<file path="src/rtl/apb_arb_pkg.sv">
// Shared state encoding and default sizing for the APB request arbiter.
// The optional completion timeout is enabled with APB_ARB_TIMEOUT_EN.
package apb_arb_pkg;

   localparam int unsigned NUM_REQ_DEF        = 4;
   localparam int unsigned ADDR_W_DEF         = 9;
   localparam int unsigned DATA_W_DEF         = 8;
   localparam int unsigned TIMEOUT_CYCLES_DEF = 64;

   typedef enum logic [1:0] {
      IDLE  = 2'd0,
      ISSUE = 2'd1,
      RESP  = 2'd2
   } state_e;

endpackage

</file>
<file path="src/rtl/apb_rr_arbiter.sv">
// Combinational round-robin pick: the first valid requester at or after i_ptr,
// wrapping at NUM_REQ, reported as a one-hot grant and a binary index.
module apb_rr_arbiter #(
   parameter int unsigned NUM_REQ = 4,
   parameter int unsigned IDX_W   = 2
) (
   input  logic [NUM_REQ-1:0] i_valid,
   input  logic [IDX_W-1:0]   i_ptr,
   output logic [NUM_REQ-1:0] o_grant,
   output logic [IDX_W-1:0]   o_idx,
   output logic               o_any
);

   int unsigned      w_sum;
   logic [IDX_W-1:0] w_k_idx;

   always_comb begin
      o_grant = '0;
      o_idx   = '0;
      o_any   = 1'b0;
      w_sum   = 0;
      w_k_idx = '0;
      for (int unsigned k = 0; k < NUM_REQ; k++) begin
         w_sum = 32'(i_ptr) + k;
         if (w_sum >= NUM_REQ) begin
            w_sum = w_sum - NUM_REQ;
         end
         w_k_idx = IDX_W'(w_sum);
         if (!o_any && i_valid[w_k_idx]) begin
            o_any            = 1'b1;
            o_idx            = w_k_idx;
            o_grant[w_k_idx] = 1'b1;
         end
      end
   end

endmodule

</file>
<file path="src/rtl/apb_req_arbiter.sv">
// Shares one APB master between NUM_REQ requesters, one transfer at a time.
// Defining APB_ARB_TIMEOUT_EN adds a completion timeout of TIMEOUT_CYCLES.
module apb_req_arbiter
   import apb_arb_pkg::*;
#(
   parameter int unsigned NUM_REQ        = NUM_REQ_DEF,
   parameter int unsigned ADDR_W         = ADDR_W_DEF,
   parameter int unsigned DATA_W         = DATA_W_DEF,
   parameter int unsigned TIMEOUT_CYCLES = TIMEOUT_CYCLES_DEF
) (
   input  logic                      PCLK,
   input  logic                      PRESET,
   input  logic [NUM_REQ-1:0]        req_valid,
   input  logic [NUM_REQ-1:0]        req_write,
   input  logic [NUM_REQ*ADDR_W-1:0] req_addr,
   input  logic [NUM_REQ*DATA_W-1:0] req_wdata,
   output logic [NUM_REQ-1:0]        req_grant,
   output logic [NUM_REQ-1:0]        rsp_valid,
   output logic [DATA_W-1:0]         rsp_rdata,
   output logic                      rsp_err,
   output logic                      transfer,
   output logic                      READ_WRITE,
   output logic [ADDR_W-1:0]         apb_write_paddr,
   output logic [ADDR_W-1:0]         apb_read_paddr,
   output logic [DATA_W-1:0]         apb_write_data,
   input  logic                      PENABLE,
   input  logic                      PREADY,
   input  logic                      PSLVERR,
   input  logic [DATA_W-1:0]         apb_read_data_out
);

   localparam int unsigned IDX_W = (NUM_REQ > 1) ? $clog2(NUM_REQ) : 1;

   state_e              r_state;
   logic [IDX_W-1:0]    r_ptr;
   logic [IDX_W-1:0]    r_owner;
   logic                r_write;
   logic [ADDR_W-1:0]   r_addr;
   logic [DATA_W-1:0]   r_wdata;
   logic                r_transfer;
   logic [NUM_REQ-1:0]  r_rsp_valid;
   logic [DATA_W-1:0]   r_rsp_rdata;
   logic                r_rsp_err;

   logic [NUM_REQ-1:0]  w_grant;
   logic [IDX_W-1:0]    w_idx;
   logic                w_any;
   logic                w_cmpl;
   logic                w_tmo;
   logic                w_out_en;

   apb_rr_arbiter #(
      .NUM_REQ (NUM_REQ),
      .IDX_W   (IDX_W)
   ) u_rr (
      .i_valid (req_valid),
      .i_ptr   (r_ptr),
      .o_grant (w_grant),
      .o_idx   (w_idx),
      .o_any   (w_any)
   );

   assign w_cmpl = (r_state == ISSUE) && PENABLE && PREADY;

`ifdef APB_ARB_TIMEOUT_EN
   localparam int unsigned TMO_W = (TIMEOUT_CYCLES > 1) ? $clog2(TIMEOUT_CYCLES) : 1;

   logic [TMO_W-1:0] r_tmo_cnt;

   // Counts ISSUE cycles; held at zero elsewhere so every ISSUE entry starts fresh.
   always_ff @(posedge PCLK) begin
      if (PRESET || (r_state != ISSUE)) begin
         r_tmo_cnt <= '0;
      end else begin
         r_tmo_cnt <= r_tmo_cnt + 1'b1;
      end
   end

   assign w_tmo = (r_state == ISSUE) && !w_cmpl && (r_tmo_cnt == TMO_W'(TIMEOUT_CYCLES - 1));
`else
   logic w_unused_tmo;
   assign w_unused_tmo = ^TIMEOUT_CYCLES;
   assign w_tmo        = 1'b0;
`endif

   always_ff @(posedge PCLK) begin
      if (PRESET) begin
         r_state     <= IDLE;
         r_ptr       <= '0;
         r_owner     <= '0;
         r_write     <= 1'b0;
         r_addr      <= '0;
         r_wdata     <= '0;
         r_transfer  <= 1'b0;
         r_rsp_valid <= '0;
         r_rsp_rdata <= '0;
         r_rsp_err   <= 1'b0;
      end else begin
         unique case (r_state)
            IDLE: begin
               if (w_any) begin
                  r_ptr      <= (w_idx == IDX_W'(NUM_REQ - 1)) ? '0 : w_idx + 1'b1;
                  r_owner    <= w_idx;
                  r_write    <= req_write[w_idx];
                  r_addr     <= req_addr[32'(w_idx)*ADDR_W +: ADDR_W];
                  r_wdata    <= req_wdata[32'(w_idx)*DATA_W +: DATA_W];
                  r_transfer <= 1'b1;
                  r_state    <= ISSUE;
               end
            end
            ISSUE: begin
               if (w_cmpl || w_tmo) begin
                  r_transfer  <= 1'b0;
                  r_rsp_valid <= NUM_REQ'(1) << r_owner;
                  r_rsp_err   <= w_cmpl ? PSLVERR : 1'b1;
                  r_rsp_rdata <= (w_cmpl && !r_write) ? apb_read_data_out : '0;
                  r_state     <= RESP;
               end
            end
            RESP: begin
               r_rsp_valid <= '0;
               r_rsp_rdata <= '0;
               r_rsp_err   <= 1'b0;
               r_state     <= IDLE;
            end
            default: r_state <= IDLE;
         endcase
      end
   end

   // Reset forces every output low immediately, including mid-transfer.
   assign w_out_en        = r_transfer && !PRESET;
   assign transfer        = w_out_en;
   assign READ_WRITE      = w_out_en && r_write;
   assign apb_write_paddr = (w_out_en && r_write)  ? r_addr  : '0;
   assign apb_write_data  = (w_out_en && r_write)  ? r_wdata : '0;
   assign apb_read_paddr  = (w_out_en && !r_write) ? r_addr  : '0;
   assign req_grant       = (!PRESET && (r_state == IDLE)) ? w_grant : '0;
   assign rsp_valid       = PRESET ? '0 : r_rsp_valid;
   assign rsp_rdata       = PRESET ? '0 : r_rsp_rdata;
   assign rsp_err         = !PRESET && r_rsp_err;

endmodule

</file>
<file path="config.mk">
export PLATFORM = ihp-sg13g2
export DESIGN_NAME = apb_req_arbiter
export DESIGN_NICKNAME = d
export VERILOG_FILES = /design/src/rtl/apb_arb_pkg.sv /design/src/rtl/apb_rr_arbiter.sv /design/src/rtl/apb_req_arbiter.sv
export SDC_FILE = /design/constraint.sdc
export NUM_CORES = 1
export LEC_CHECK = 0
export BUFFER_PORTS_ARGS = -buffer_cell sg13g2_buf_2
export CAP_MARGIN = 20
export CORE_UTILIZATION = 28
export CTS_CLUSTER_DIAMETER = 60
export DETAILED_ROUTE_END_ITERATION = 8
export PLACE_DENSITY = 0.52
export SLEW_MARGIN = 20
export SYNTH_ARGS = -nofsm -noshare
export SYNTH_HDL_FRONTEND = slang
export SYNTH_HIERARCHICAL = 1
export SYNTH_SLANG_ARGS = --single-unit
export TNS_END_PERCENT = 20
</file>
<file path="constraint.sdc">
create_clock -name PCLK -period 1.65 [get_ports PCLK]
set_input_delay 0.33 -clock PCLK [delete_from_list [all_inputs] [get_ports PCLK]]
set_output_delay 0.33 -clock PCLK [all_outputs]
set_load 0.005 [all_outputs]
</file>
=== After elaboration in Yosys (flattened, before gate mapping) ===
Cells that the tools add are included.

* Input port bits: 89
* Memories kept: 0
* Bits in writable memories: 0
* Logic and storage cells: 124
* Bits in read-only memories: 0
* Output and inout port bits: 45
* Register bits: 38
* Latch bits: 0

* Shift-type cells: 3
* Divide/modulo/power cells: 0
* Order comparisons: 13
* $mul: 1
* Eq/ne operators: 5
* Muxes and demuxes: 54
* Add/sub/neg operators: 8
* Bitwise gates (word level): 3
* Reductions and logical operators: 27

{| class="wikitable"
|+ Operators with widths
! cell !! count
|-
| 36-bit by 7-bit variable part select with 9-bit output || 1
|-
| 8-bit two-way mux || 4
|-
| 32-bit by 6-bit variable part select with 8-bit output || 1
|-
| 4-bit two-way mux || 7
|-
| 2-bit two-way mux || 11
|-
| 9-bit two-way mux || 2
|-
| 1-bit two-way mux || 16
|-
| 8-bit case mux with 2 select lines || 1
|-
| 1-bit logical AND || 15
|-
| 2-bit by 3-bit < comparator with 1-bit output (second input constant) || 5
|-
| 4-bit OR || 3
|-
| 1-bit binary-select mux with 2-bit select || 5
|-
| 3-bit >= comparator (second input constant) || 3
|-
| 1-bit demux with 2-bit select || 4
|-
| 2-bit by 1-bit >= comparator with 1-bit output (second input constant) || 4
|-
| 4-bit case mux with 2 select lines || 1
|-
| 2-bit by 1-bit subtractor with 2-bit output (second input constant) || 4
|-
| 2-bit by 2-bit adder with 3-bit output (second input constant) || 2
|-
| 2-bit by 4-bit multiplier with 6-bit output (second input constant) || 1
|-
| 2-bit AND reduction || 3
|-
| 1-bit logical NOT || 5
|-
| 2-bit equality test (second input constant) || 2
|-
| 1-bit case mux with 2 select lines || 2
|-
| 2-bit case mux with 2 select lines || 1
|-
| 10 further kinds || 11
|}

=== Depth between registers and ports, before layout ===
Gate-level depths: netlist (run 1).

* Depth after elaboration: 16
* Mapped depth: 8
* Gate-level depth less buffers: 6

=== By module ===
Netlist (run 1), hierarchy kept.

{| class="wikitable"
|+ Modules (own cells, without submodules)
! module !! instances !! area an instance (µm²) !! cells an instance !! seq. area each (µm²)
|-
| apb_req_arbiter || 1 || 4229.4 || 226 || 1861.6
|-
| apb_rr_arbiter || 1 || 312.1 || 32 || 0.0
|}

=== Worst setup path before layout (run 1) ===
No wires, ideal clock.

* Path kind: in2reg
* From: input port req_valid[0]
* To: register r_addr[8]
* Required time: 1531 ps
* Stages on the path: 8
* Arrival time: 1232 ps
* Setup slack: 299 ps
* Library setup time: 119 ps
* Cells stage by stage: inv_1 o21ai_1 a221oi_1 buf_2 buf_4 mux4_1 and2_1 a21o_1

* Word-level cells in the longest chain between the ends: 14
* Elaborated cells between the ends (all ways): 25
* Those cells by class: mul: 1; shift: 1; mux: 16; reduce/logical: 7

{| class="wikitable"
|+ RTL lines
! what !! line !! text
|-
| start: declaration || apb_req_arbiter.sv:13 || <nowiki>input logic [NUM_REQ-1:0] req_valid,</nowiki>
|-
| 1-bit binary-select mux with 2-bit select || apb_rr_arbiter.sv:29 || <nowiki>if (!o_any && i_valid[w_k_idx]) begin</nowiki>
|-
| 1-bit two-way mux (implied by the code) || apb_rr_arbiter.sv:29 ||
|-
| 1-bit two-way mux || apb_rr_arbiter.sv:29 ||
|-
| 1-bit logical NOT || apb_rr_arbiter.sv:29 ||
|-
| 1-bit logical AND || apb_rr_arbiter.sv:29 ||
|-
| 1-bit two-way mux || apb_rr_arbiter.sv:29 ||
|-
| 1-bit logical NOT || apb_rr_arbiter.sv:29 ||
|-
| 1-bit logical AND || apb_rr_arbiter.sv:29 ||
|-
| 1-bit two-way mux || apb_rr_arbiter.sv:29 ||
|-
| 1-bit logical NOT || apb_rr_arbiter.sv:29 ||
|-
| 1-bit logical AND || apb_rr_arbiter.sv:29 ||
|-
| 2-bit two-way mux * || apb_rr_arbiter.sv:29 ||
|-
| net w_idx[0] || apb_req_arbiter.sv:46 || <nowiki>logic [IDX_W-1:0] w_idx;</nowiki>
|-
| 2-bit by 4-bit multiplier with 6-bit output * || apb_req_arbiter.sv:105 || <nowiki>r_addr <= req_addr[32'(w_idx)*ADDR_W +: ADDR_W];</nowiki>
|-
| 36-bit by 7-bit variable part select with 9-bit output * || apb_req_arbiter.sv:105 ||
|-
| end signal: assignment || apb_req_arbiter.sv:105 ||
|-
| end: declaration || apb_req_arbiter.sv:38 || <nowiki>logic [ADDR_W-1:0] r_addr;</nowiki>
|}

Mark *: on every way through the listed nets, which the timed path passes. The rest lies on a longest branch. The select of a mux whose other input is x is not followed.
A chain may end at the register's enable or synchronous reset.

=== Final worst setup path (run 1) ===
* From: register r_transfer
* To: output port apb_write_data[4]

* Word-level cells in the longest chain between the ends: 3

{| class="wikitable"
|+ RTL lines
! what !! line !! text
|-
| start: declaration || apb_req_arbiter.sv:40 || <nowiki>logic r_transfer;</nowiki>
|-
| start signal: assignment || apb_req_arbiter.sv:94 || <nowiki>r_transfer <= 1'b0;</nowiki>
|-
| start signal: assignment || apb_req_arbiter.sv:107 || <nowiki>r_transfer <= 1'b1;</nowiki>
|-
| start signal: assignment || apb_req_arbiter.sv:113 || <nowiki>r_transfer <= 1'b0;</nowiki>
|-
| 1-bit logical AND || apb_req_arbiter.sv:132 || <nowiki>assign w_out_en = r_transfer && !PRESET;</nowiki>
|-
| 1-bit logical AND || apb_req_arbiter.sv:136 || <nowiki>assign apb_write_data = (w_out_en && r_write) ? r_wdata : '0;</nowiki>
|-
| 8-bit two-way mux || apb_req_arbiter.sv:136 ||
|-
| end: declaration || apb_req_arbiter.sv:25 || <nowiki>output logic [DATA_W-1:0] apb_write_data,</nowiki>
|}

Every way passes these cells.

==> results of run 1 <==
==> metal layers <==
metal / global-route usage [%] / up-vias
Metal5: 0 / -
Metal4: 0 / 0
Metal3: 10.7 / 20
Metal2: 13.6 / 1057
Metal1: - / 1279
==> state kept, by name (all words and copies together), names as in the netlist <==
name         cells
r_addr           9
r_rsp_rdata      8
r_wdata          8
r_rsp_valid      4
r_owner          2
r_ptr            2
r_state          2
r_rsp_err        1
r_transfer       1
r_write          1
==> synthesized netlist by cell type <==
library cell	instances
nand3b_1	3
or2_2	1
nor2b_1	6
nor4_2	1
a21oi_2	1
or2_1	1
nor3_1	10
xor2_1	1
nand2b_1	10
a221oi_1	4
a21o_1	27
o21ai_1	11
buf_8	5
mux2_1	1
or4_1	1
tiehi	1
nand3_1	3
and2_1	51
inv_1	18
mux4_1	18
dfrbpq_1	38
buf_2	4
nor2b_2	1
a21oi_1	9
nor2_1	15
buf_1	3
nor3_2	2
nand2_1	9
buf_4	3
==> area by class of cell <==
cell class	instances	area (sq um)
clock buffer	9	131
clock inverter	2	10.9
fill	1016	9630
inverter	18	98.0
multi-input combinational	186	2360
sequential	38	1860
tie	38	276
timing repair buffer	154	1440
==> cell usage in the layout, fill, tap and decap left out <==
cell	count
buf_2	140
and2_1	51
dfrbpq_1	38
tiehi	38
a21o_1	27
inv_1	20
mux4_1	18
nor2_1	15
o21ai_1	11
nand2b_1	10
nor3_1	10
buf_4	10
nand2_1	9
a21oi_1	9
buf_1	9
nor2b_1	6
buf_8	4
a221oi_1	4
nand3_1	3
nand3b_1	3
nor3_2	2
nor2b_2	1
a21oi_2	1
nor4_2	1
xor2_1	1
mux2_1	1
or2_2	1
or2_1	1
or4_1	1
==> worst max-delay path, delay by kind of cell, from the launching register on <==
family                 cells  cell delay, ns
AND/OR/NAND/NOR            3            0.52
buffers and inverters      2            0.24
flip-flops                 1            0.20
==> power by group <==
| group | switching (uW) | total [uW] | internal [uW] |
|---|---|---|---|
| clock network | 220 | 425 | 204 |
| logic | 198 | 513 | 315 |
| registers | 34.4 | 1380 | 1350 |
| total | 453 | 2320 | 1860 |
==> path summary, 6_finish.rpt <==
kind	start	endpoint
max	r_transfer	apb_write_data[4]
min	PSLVERR	r_rsp_err
max reg2reg	r_ptr[0]	r_addr[2]
min reg2reg	r_wdata[4]	r_wdata[4]
==> cell families after synthesis <==
logic type | synth area share [%]
other | 0.160
DFF | 41.0
xor gates and xnor gates | 0.320
and+or+nand+nor | 22.9
AOI/OAI and AO/OA | 13.1
muxes | 15.5
buffers and inverters | 6.99
==> per-stage QoR <==
step                      setup WS [ns]  instance area (sq um)  power, uW
after global placement           0.0930                   6030       1910
after floorplan                   0.299                   4810       1750
final                             0.147                   6180       2320
after CTS                        0.0863                   6180       2350
after detailed placement         0.0765                   6030       1910
after global routing            0.00314                   6180       2430
==> impl_metrics.csv, run 1 <==
group,metric,value,unit
critical_path,cp_data_arrival_time,1.17,ns
cts,cts.htree.levels,3,
global_routing,antenna_found_initial,0,
job,max_cap_viol_count,0,
cts,root_buffer,"buf_4",
cells_and_area,drive_gt1_share,36.0,%
placed_design,gp_congestion,0.527,
synthesis,ys_seq_area_share,41.0,%
cells_and_area,fin_util,39.1,%
routing,drt_iter0_markers,126,
min_path,hold_path_depth,3,
global_routing,grt_start_max_net_pins,9,
routing,routed_wl,11.8,mm
critical_path,critPathMaxFanout,8,
synthesis,netlist_instances,258,
pwr,power_leakage,0.634,uW
die,core.rowCount,33,
sta,hold_violations,0,
cts,holdBufCountCts,0,
routing,wire_per_inst,26.5,um
critical_path,cp_slowest_cell,"and2_1",
synthesis,synth_area_leaders,"dfrbpq_1 (41%), mux4_1 (15%), and2_1 (10%), a21o_1 (7.6%), buf_8 (2.6%)",
die,die_height,162,um
critical_path,crit_path_start_kind,"register",
global_routing,overflow,0,
critical_path,rrSetupSlack,0.26,ns
critical_path,crit_chain,"nor2b_1 > and2_1 > buf_2 > and2_1 > buf_2",
cells_and_area,diodes,0,
synthesis,ys_ff_latch,38,
die,start_util,28.7,%
placed_design,hpwl,9.90,mm
sta,maxSlewHeadroom,88.7,%
global_routing,grt_pass1_vias,2548,
sta,min_period_over_period,91.1,%
cells_and_area,finalNonFillerCells,445,
die,ios,134,
routing,highest_layer,"Metal4",
cts,clock_path_buffers,2,
die,core,15800,sq um
cts,cts_tree,"done",
cts,clock_latency,0.22,ns
routing,num_vias,2356,
routing,routed-wl-metal4,70,um
routing,via_per_inst,5.29,
cts,path_clk_slew,0.04,ns
critical_path,critical-path-max-stage-delay,0.26,ns
routing,drtPass1Iterations,4,
sta,worst_pin_slew,0.284,ns
routing,drc,0,
pwr,pwr_density_cell,375,nW/um^2
synthesis,synth_top_area_share,41.0,%
cts,cts.sinks,38,
pwr,peakVddDrop,4.32,mV
critical_path,r2r_cells,8,
die,nWellTaps,0,
cts,cts_setup_buffers,0,
sta,fmax,0.665,GHz
min_path,hp-class,"in2reg",
synthesis,synth_area,4540,sq um
sta,min_period,1.50,ns
routing,antenna_left,0,
sta,fin_skew,0.00422,ns
placed_design,place_inst,434,
sta,drv_fanout,0,
global_routing,grt_pass1_wl,17.5,mm
sta,rsz0062_at_grt,"false",
sta,timing.setup.tns,0,ns
run_status,status,"completed",
routing,wl_metal2,5.77,mm
synthesis,yosysUniqueCellTypes,29,
sta,finalSetupViolCount,0,
placed_design,io_buffers,133,
cells_and_area,area_growth,36.0,%
synthesis,ys_warn_count,4,
routing,metal3_length,5.94,mm
critical_path,cp.required,1.32,ns
cts,cts_resized,0,
sta,whs,0.269,ns
synthesis,syn_area_per_cell,17.6,sq um
global_routing,globalRouteTotalUtil,6.01,%
die,die_area,26400,sq um
critical_path,endpoint_kind,"output port",
cells_and_area,finalNetCount,534,
synthesis,synth_top_area_cell,"dfrbpq_1",
critical_path,crit_type,"reg2out",
die,chipWidth,162,um
sta,finalMaxSlewViolations,0,
cts,cts_buffers,9,
Note: power is estimated with default switching activity, not from simulation.
==> run 2: changes to the inputs <==
--- a/config.mk
+++ b/config.mk
@@ -10,6 +10,7 @@
 export CORE_UTILIZATION = 28
 export CTS_CLUSTER_DIAMETER = 60
 export DETAILED_ROUTE_END_ITERATION = 8
+export MAX_ROUTING_LAYER = Metal4
 export PLACE_DENSITY = 0.52
 export SLEW_MARGIN = 20
 export SYNTH_ARGS = -nofsm -noshare
==> impl_metrics.csv, run 2 (synthesis results as in run 1) <==
group,metric,value,unit
run_status,status,"completed",
sta,min_period_over_period,92.1,%
cells_and_area,area_growth,36.0,%
cts,cts.sinks,38,
cts,clock_path_buffers,2,
routing,routed-wl-metal4,73,um
placed_design,io_buffers,133,
routing,via_per_inst,5.29,
critical_path,crit_chain,"nor2b_1 > and2_1 > buf_2 > and2_1 > buf_2",
die,core.rowCount,33,
die,die_area,26400,sq um
routing,drt_iter0_markers,114,
die,ios,134,
cells_and_area,final_common_cell,"buf_2",
die,die_height,162,um
global_routing,globalRouteTotalUtil,8.34,%
cts,holdBufCountCts,0,
cells_and_area,largest_register,"r_addr",
sta,drv_fanout,0,
critical_path,cp.required,1.32,ns
critical_path,crit_path_start_kind,"register",
die,chipWidth,162,um
routing,num_vias,2355,
critical_path,rrSetupSlack,0.27,ns
critical_path,cp_slowest_cell,"and2_1",
job,max_cap_viol_count,0,
cells_and_area,drive_gt1_share,36.0,%
sta,hold_violations,0,
cells_and_area,final_cell_mix,"buf_2 (140), and2_1 (51), dfrbpq_1 (38), tiehi (38), a21o_1 (27)",
critical_path,cp_data_arrival_time,1.19,ns
cells_and_area,fin_util,39.1,%
sta,finalSetupViolCount,0,
cells_and_area,diodes,0,
sta,timing.setup.tns,0,ns
placed_design,gp_congestion,0.660,
routing,drtPass1Iterations,4,
pwr,power_leakage,0.634,uW
die,nWellTaps,0,
global_routing,grt_pass1_wl,17.5,mm
pwr,peakVddDrop,4.32,mV
pwr,pwr_density_cell,375,nW/um^2
cts,cts_resized,0,
sta,rsz0062_at_grt,"false",
routing,antenna_left,0,
sta,fin_skew,0.00304,ns
critical_path,crit_type,"reg2out",
placed_design,hpwl,9.90,mm
global_routing,grt_pass1_vias,2577,
routing,metal3_length,5.92,mm
sta,finalMaxSlewViolations,0,
global_routing,antenna_found_initial,0,
routing,wire_per_inst,26.5,um
cts,clock_latency,0.22,ns
sta,maxSlewHeadroom,88.5,%
global_routing,overflow,0,
cells_and_area,largest_reg_flops,9,
min_path,hp-class,"in2reg",
cts,cts_tree,"done",
routing,drc,0,
sta,fmax,0.658,GHz
cts,path_clk_slew,0.04,ns
sta,min_period,1.52,ns
cells_and_area,reg_top3,"r_addr (9), r_rsp_rdata (8), r_wdata (8)",
cts,cts.htree.levels,3,
routing,routed_wl,11.8,mm
die,start_util,28.7,%
die,core,15800,sq um
cells_and_area,finalNetCount,534,
cts,cts_buffers,9,
sta,worst_pin_slew,0.288,ns
critical_path,endpoint_kind,"output port",
routing,wl_metal2,5.81,mm
critical_path,critical-path-max-stage-delay,0.27,ns
global_routing,grt_start_max_net_pins,9,
critical_path,critPathMaxFanout,8,
cts,root_buffer,"buf_4",
cts,cts_setup_buffers,0,
run 2: cell counts in the layout (fill, tap and decap cells not counted):
No cell type changed its count.
run 2: metrics by stage:
stage | power (uW) | setup slack [ns] | cells | hold slack, ns | instance area, sq um
after global placement | 1910 | 0.0930 | 434 | 0.298 | 6030
final | 2320 | 0.131 | 445 | 0.269 | 6180
after floorplan | 1750 | 0.299 | 295 | 0.287 | 4810
after detailed placement | 1910 | 0.0765 | 434 | 0.302 | 6030
after CTS | 2350 | 0.0863 | 445 | 0.254 | 6180
after global routing | 2430 | 0.00339 | 445 | 0.253 | 6180
run 2: critical path: cells and delay by family, from the launching register on:
family | cells | cell delay, ns
simple gates | 3 | 0.54
flops | 1 | 0.20
buf+inv | 2 | 0.24
run 2: worst paths after layout:
check	from	depth (start not counted)	endpoint
worst max-delay path	r_transfer	5	apb_write_data[4]
worst min-delay path	PSLVERR	3	r_rsp_err
worst max register to register	r_ptr[0]	8	r_addr[6]
worst min register to register	r_wdata[4]	1	r_wdata[4]
run 2: where the power goes:
group	internal, uW	switching (uW)
Clock	204	219
Combinational	315	198
Sequential	1350	34.6
Total	1860	451
run 2: layout make-up:
type	count	area, sq um
inverter	18	98.0
fill	1016	9630
multi-input combinational	186	2360
clock buffer	9	131
sequential	38	1860
tie	38	276
timing repair buffer	154	1440
clock inverter	2	10.9
run 2: routing by layer:
metal,vias to the layer above,track usage (%),share of wire [%]
Metal5,-,-,0
Metal4,0,0,0.62
Metal3,20,10.7,50
Metal2,1058,13.6,49
Metal1,1277,-,-
==> run 3: changes to the inputs <==
--- a/config.mk
+++ b/config.mk
@@ -7,9 +7,11 @@
 export LEC_CHECK = 0
 export BUFFER_PORTS_ARGS = -buffer_cell sg13g2_buf_2
 export CAP_MARGIN = 20
+export CORE_ASPECT_RATIO = 0.9
 export CORE_UTILIZATION = 28
 export CTS_CLUSTER_DIAMETER = 60
 export DETAILED_ROUTE_END_ITERATION = 8
+export GPL_ROUTABILITY_DRIVEN = 0
 export MAX_ROUTING_LAYER = Metal4
 export PLACE_DENSITY = 0.52
 export SLEW_MARGIN = 20
==> impl_metrics.csv, run 3 (synthesis results as in run 1) <==
group,metric,value,unit
sta,fin_skew,0.00366,ns
critical_path,cp_top_family,"simple AND/OR/NAND/NOR gates",
critical_path,cp.required,1.32,ns
cts,holdBufCountCts,0,
die,core,15700,sq um
cells_and_area,largest_reg_flops,9,
critical_path,crit_path_start_kind,"register",
routing,num_vias,2340,
routing,via_per_inst,5.22,
cells_and_area,nFillCells,1003,
cts,cts.sinks,38,
global_routing,antenna_found_initial,0,
sta,timing.setup.tns,0,ns
die,core.rowCount,31,
sta,min_period,1.51,ns
cells_and_area,area_growth,36.9,%
cells_and_area,finalNetCount,537,
global_routing,grt_pass1_vias,2505,
critical_path,cp_slowest_cell,"and2_1",
global_routing,globalRouteTotalUtil,8.18,%
min_path,hold_path_depth,3,
cells_and_area,drive_gt1_share,35.3,%
cells_and_area,diodes,0,
pwr,p_switching,463,uW
critical_path,rrSetupSlack,0.21,ns
die,ios,134,
placed_design,post-place-ws,0.0197,ns
global_routing,grt_pass1_wl,17.1,mm
run_status,status,"completed",
sta,drv_fanout,0,
cts,cts_setup_buffers,0,
critical_path,worst-path-buf-inv,2,
critical_path,crit_top_cell,"and2_1",
placed_design,hpwl,9.83,mm
cells_and_area,final_cell_mix,"buf_2 (138), and2_1 (51), dfrbpq_1 (38), tiehi (38), a21o_1 (27)",
sta,whs,0.265,ns
pwr,p_int,1870,uW
critical_path,r2r-end,"r_wdata[1]",
sta,finalSetupViolCount,0,
critical_path,crit_type,"reg2out",
critical_path,reg2reg_from,"r_ptr[0]",
routing,routed_wl,11.8,mm
cts,cts_buffers,9,
sta,min_period_over_period,91.3,%
global_routing,grt_start_max_net_pins,9,
die,die_height,156,um
routing,drtPass1Iterations,4,
routing,wire_per_inst,26.3,um
die,chipWidth,169,um
pwr,pwr_density_cell,375,nW/um^2
die,nWellTaps,0,
sta,hold_violations,0,
critical_path,crit_chain,"nor2b_1 > and2_1 > buf_1 > and2_1 > buf_2",
sta,rsz0062_at_grt,"false",
sta,finalMaxSlewViolations,0,
sta,maxSlewHeadroom,89.2,%
routing,drt_iter0_markers,76,
job,max_cap_viol_count,0,
placed_design,io_buffers,133,
critical_path,critPathMaxFanout,7,
critical_path,r2r_cells,8,
sta,setup_slack,0.143,ns
cts,clock_latency,0.23,ns
cts,cts_tree,"done",
cells_and_area,reg_top3,"r_addr (9), r_rsp_rdata (8), r_wdata (8)",
pwr,pwr-share-clk,18.6,%
pwr,power_leakage,0.626,uW
die,start_util,28.9,%
routing,antenna_left,0,
cells_and_area,regArea,1860,sq um
critical_path,critical-path-max-stage-delay,0.23,ns
min_path,holdPathEnd,"r_rsp_err",
pwr,comb_power_share,22.3,%
critical_path,cp_data_arrival_time,1.18,ns
die,die_area,26400,sq um
pwr,seqPwrFrac,59.1,%
pwr,peakVddDrop,4.36,mV
cells_and_area,final_common_cell,"buf_2",
pwr,switching_share,19.8,%
min_path,min_from,"PSLVERR",
critical_path,endpoint_kind,"output port",
sta,fmax,0.664,GHz
min_path,hp-class,"in2reg",
cts,root_buffer,"buf_4",
cts,path_clk_slew,0.04,ns
routing,drc,0,
sta,worst_pin_slew,0.271,ns
global_routing,overflow,0,
cts,cts_resized,0,
cts,clock_path_buffers,2,
cells_and_area,multi_input_area,2360,sq um
cts,cts.htree.levels,3,
cells_and_area,largest_register,"r_addr",
## run 3: cell types whose count changed in the layout (fill, tap and decap cells not counted)
cell / before / now
buf_16: 0 / 1
buf_1: 9 / 14
buf_8: 4 / 3
buf_2: 140 / 138
## run 3: power groups by stage
stage	clock network (uW)	registers [uW]	logic [uW]
global route	494	1390	563
floorplan	0	1380	368
detailed placement	0	1400	522
global placement	0	1400	518
CTS	455	1380	525
finish	433	1380	521
## run 3: layout make-up
type | count | share of cell area [%]
Multi-Input combinational cell | 186 | 37.9
Sequential cell | 38 | 29.9
Timing Repair Buffer | 157 | 23.9
Tie cell | 38 | 4.44
Clock buffer | 9 | 2.10
Inverter | 18 | 1.58
Clock inverter | 2 | 0.175
## run 3: worst max-delay path by stage
stage / depth (start not counted) / slack [ns] / to / start
global placement: 9 / 0.06 / r_wdata[3] / req_valid[0]
floorplan: 8 / 0.30 / r_addr[8] / req_valid[0]
global route: 5 / 0.01 / apb_write_data[5] / r_transfer
CTS: 5 / 0.11 / apb_write_data[5] / r_transfer
finish: 5 / 0.14 / apb_write_data[5] / r_transfer
detailed placement: 9 / 0.02 / r_wdata[4] / req_valid[0]
## run 3: metal layers
| layer | up-vias | GRT usage (%) | wire, um |
|---|---|---|---|
| Metal1 | 1279 | - | - |
| Metal2 | 1035 | 12.9 | 5560 |
| Metal3 | 26 | 10.8 | 6130 |
| Metal4 | 0 | 0 | 100 |
| Metal5 | - | - | 0 |
## run 3: worst reg2reg max path, stage by stage, from the launching register on
cell and delay, ns:
dfrbpq_1 0.23, nand2b_1 0.10, o21ai_1 0.05, a221oi_1 0.23
buf_8 0.17, buf_4 0.14, mux4_1 0.24, and2_1 0.08
a21o_1 0.10
## run 3: metrics by stage
stage          cells  power, uW  util, %  cell area [sq um]
3_5_place_dp     437       1920     38.7               6070
5_1_grt          448       2440     39.6               6220
2_1_floorplan    295       1750        -               4810
4_1_cts          448       2360     39.6               6220
6_report         448       2330     39.6               6220
3_3_place_gp     437       1910     38.7               6070
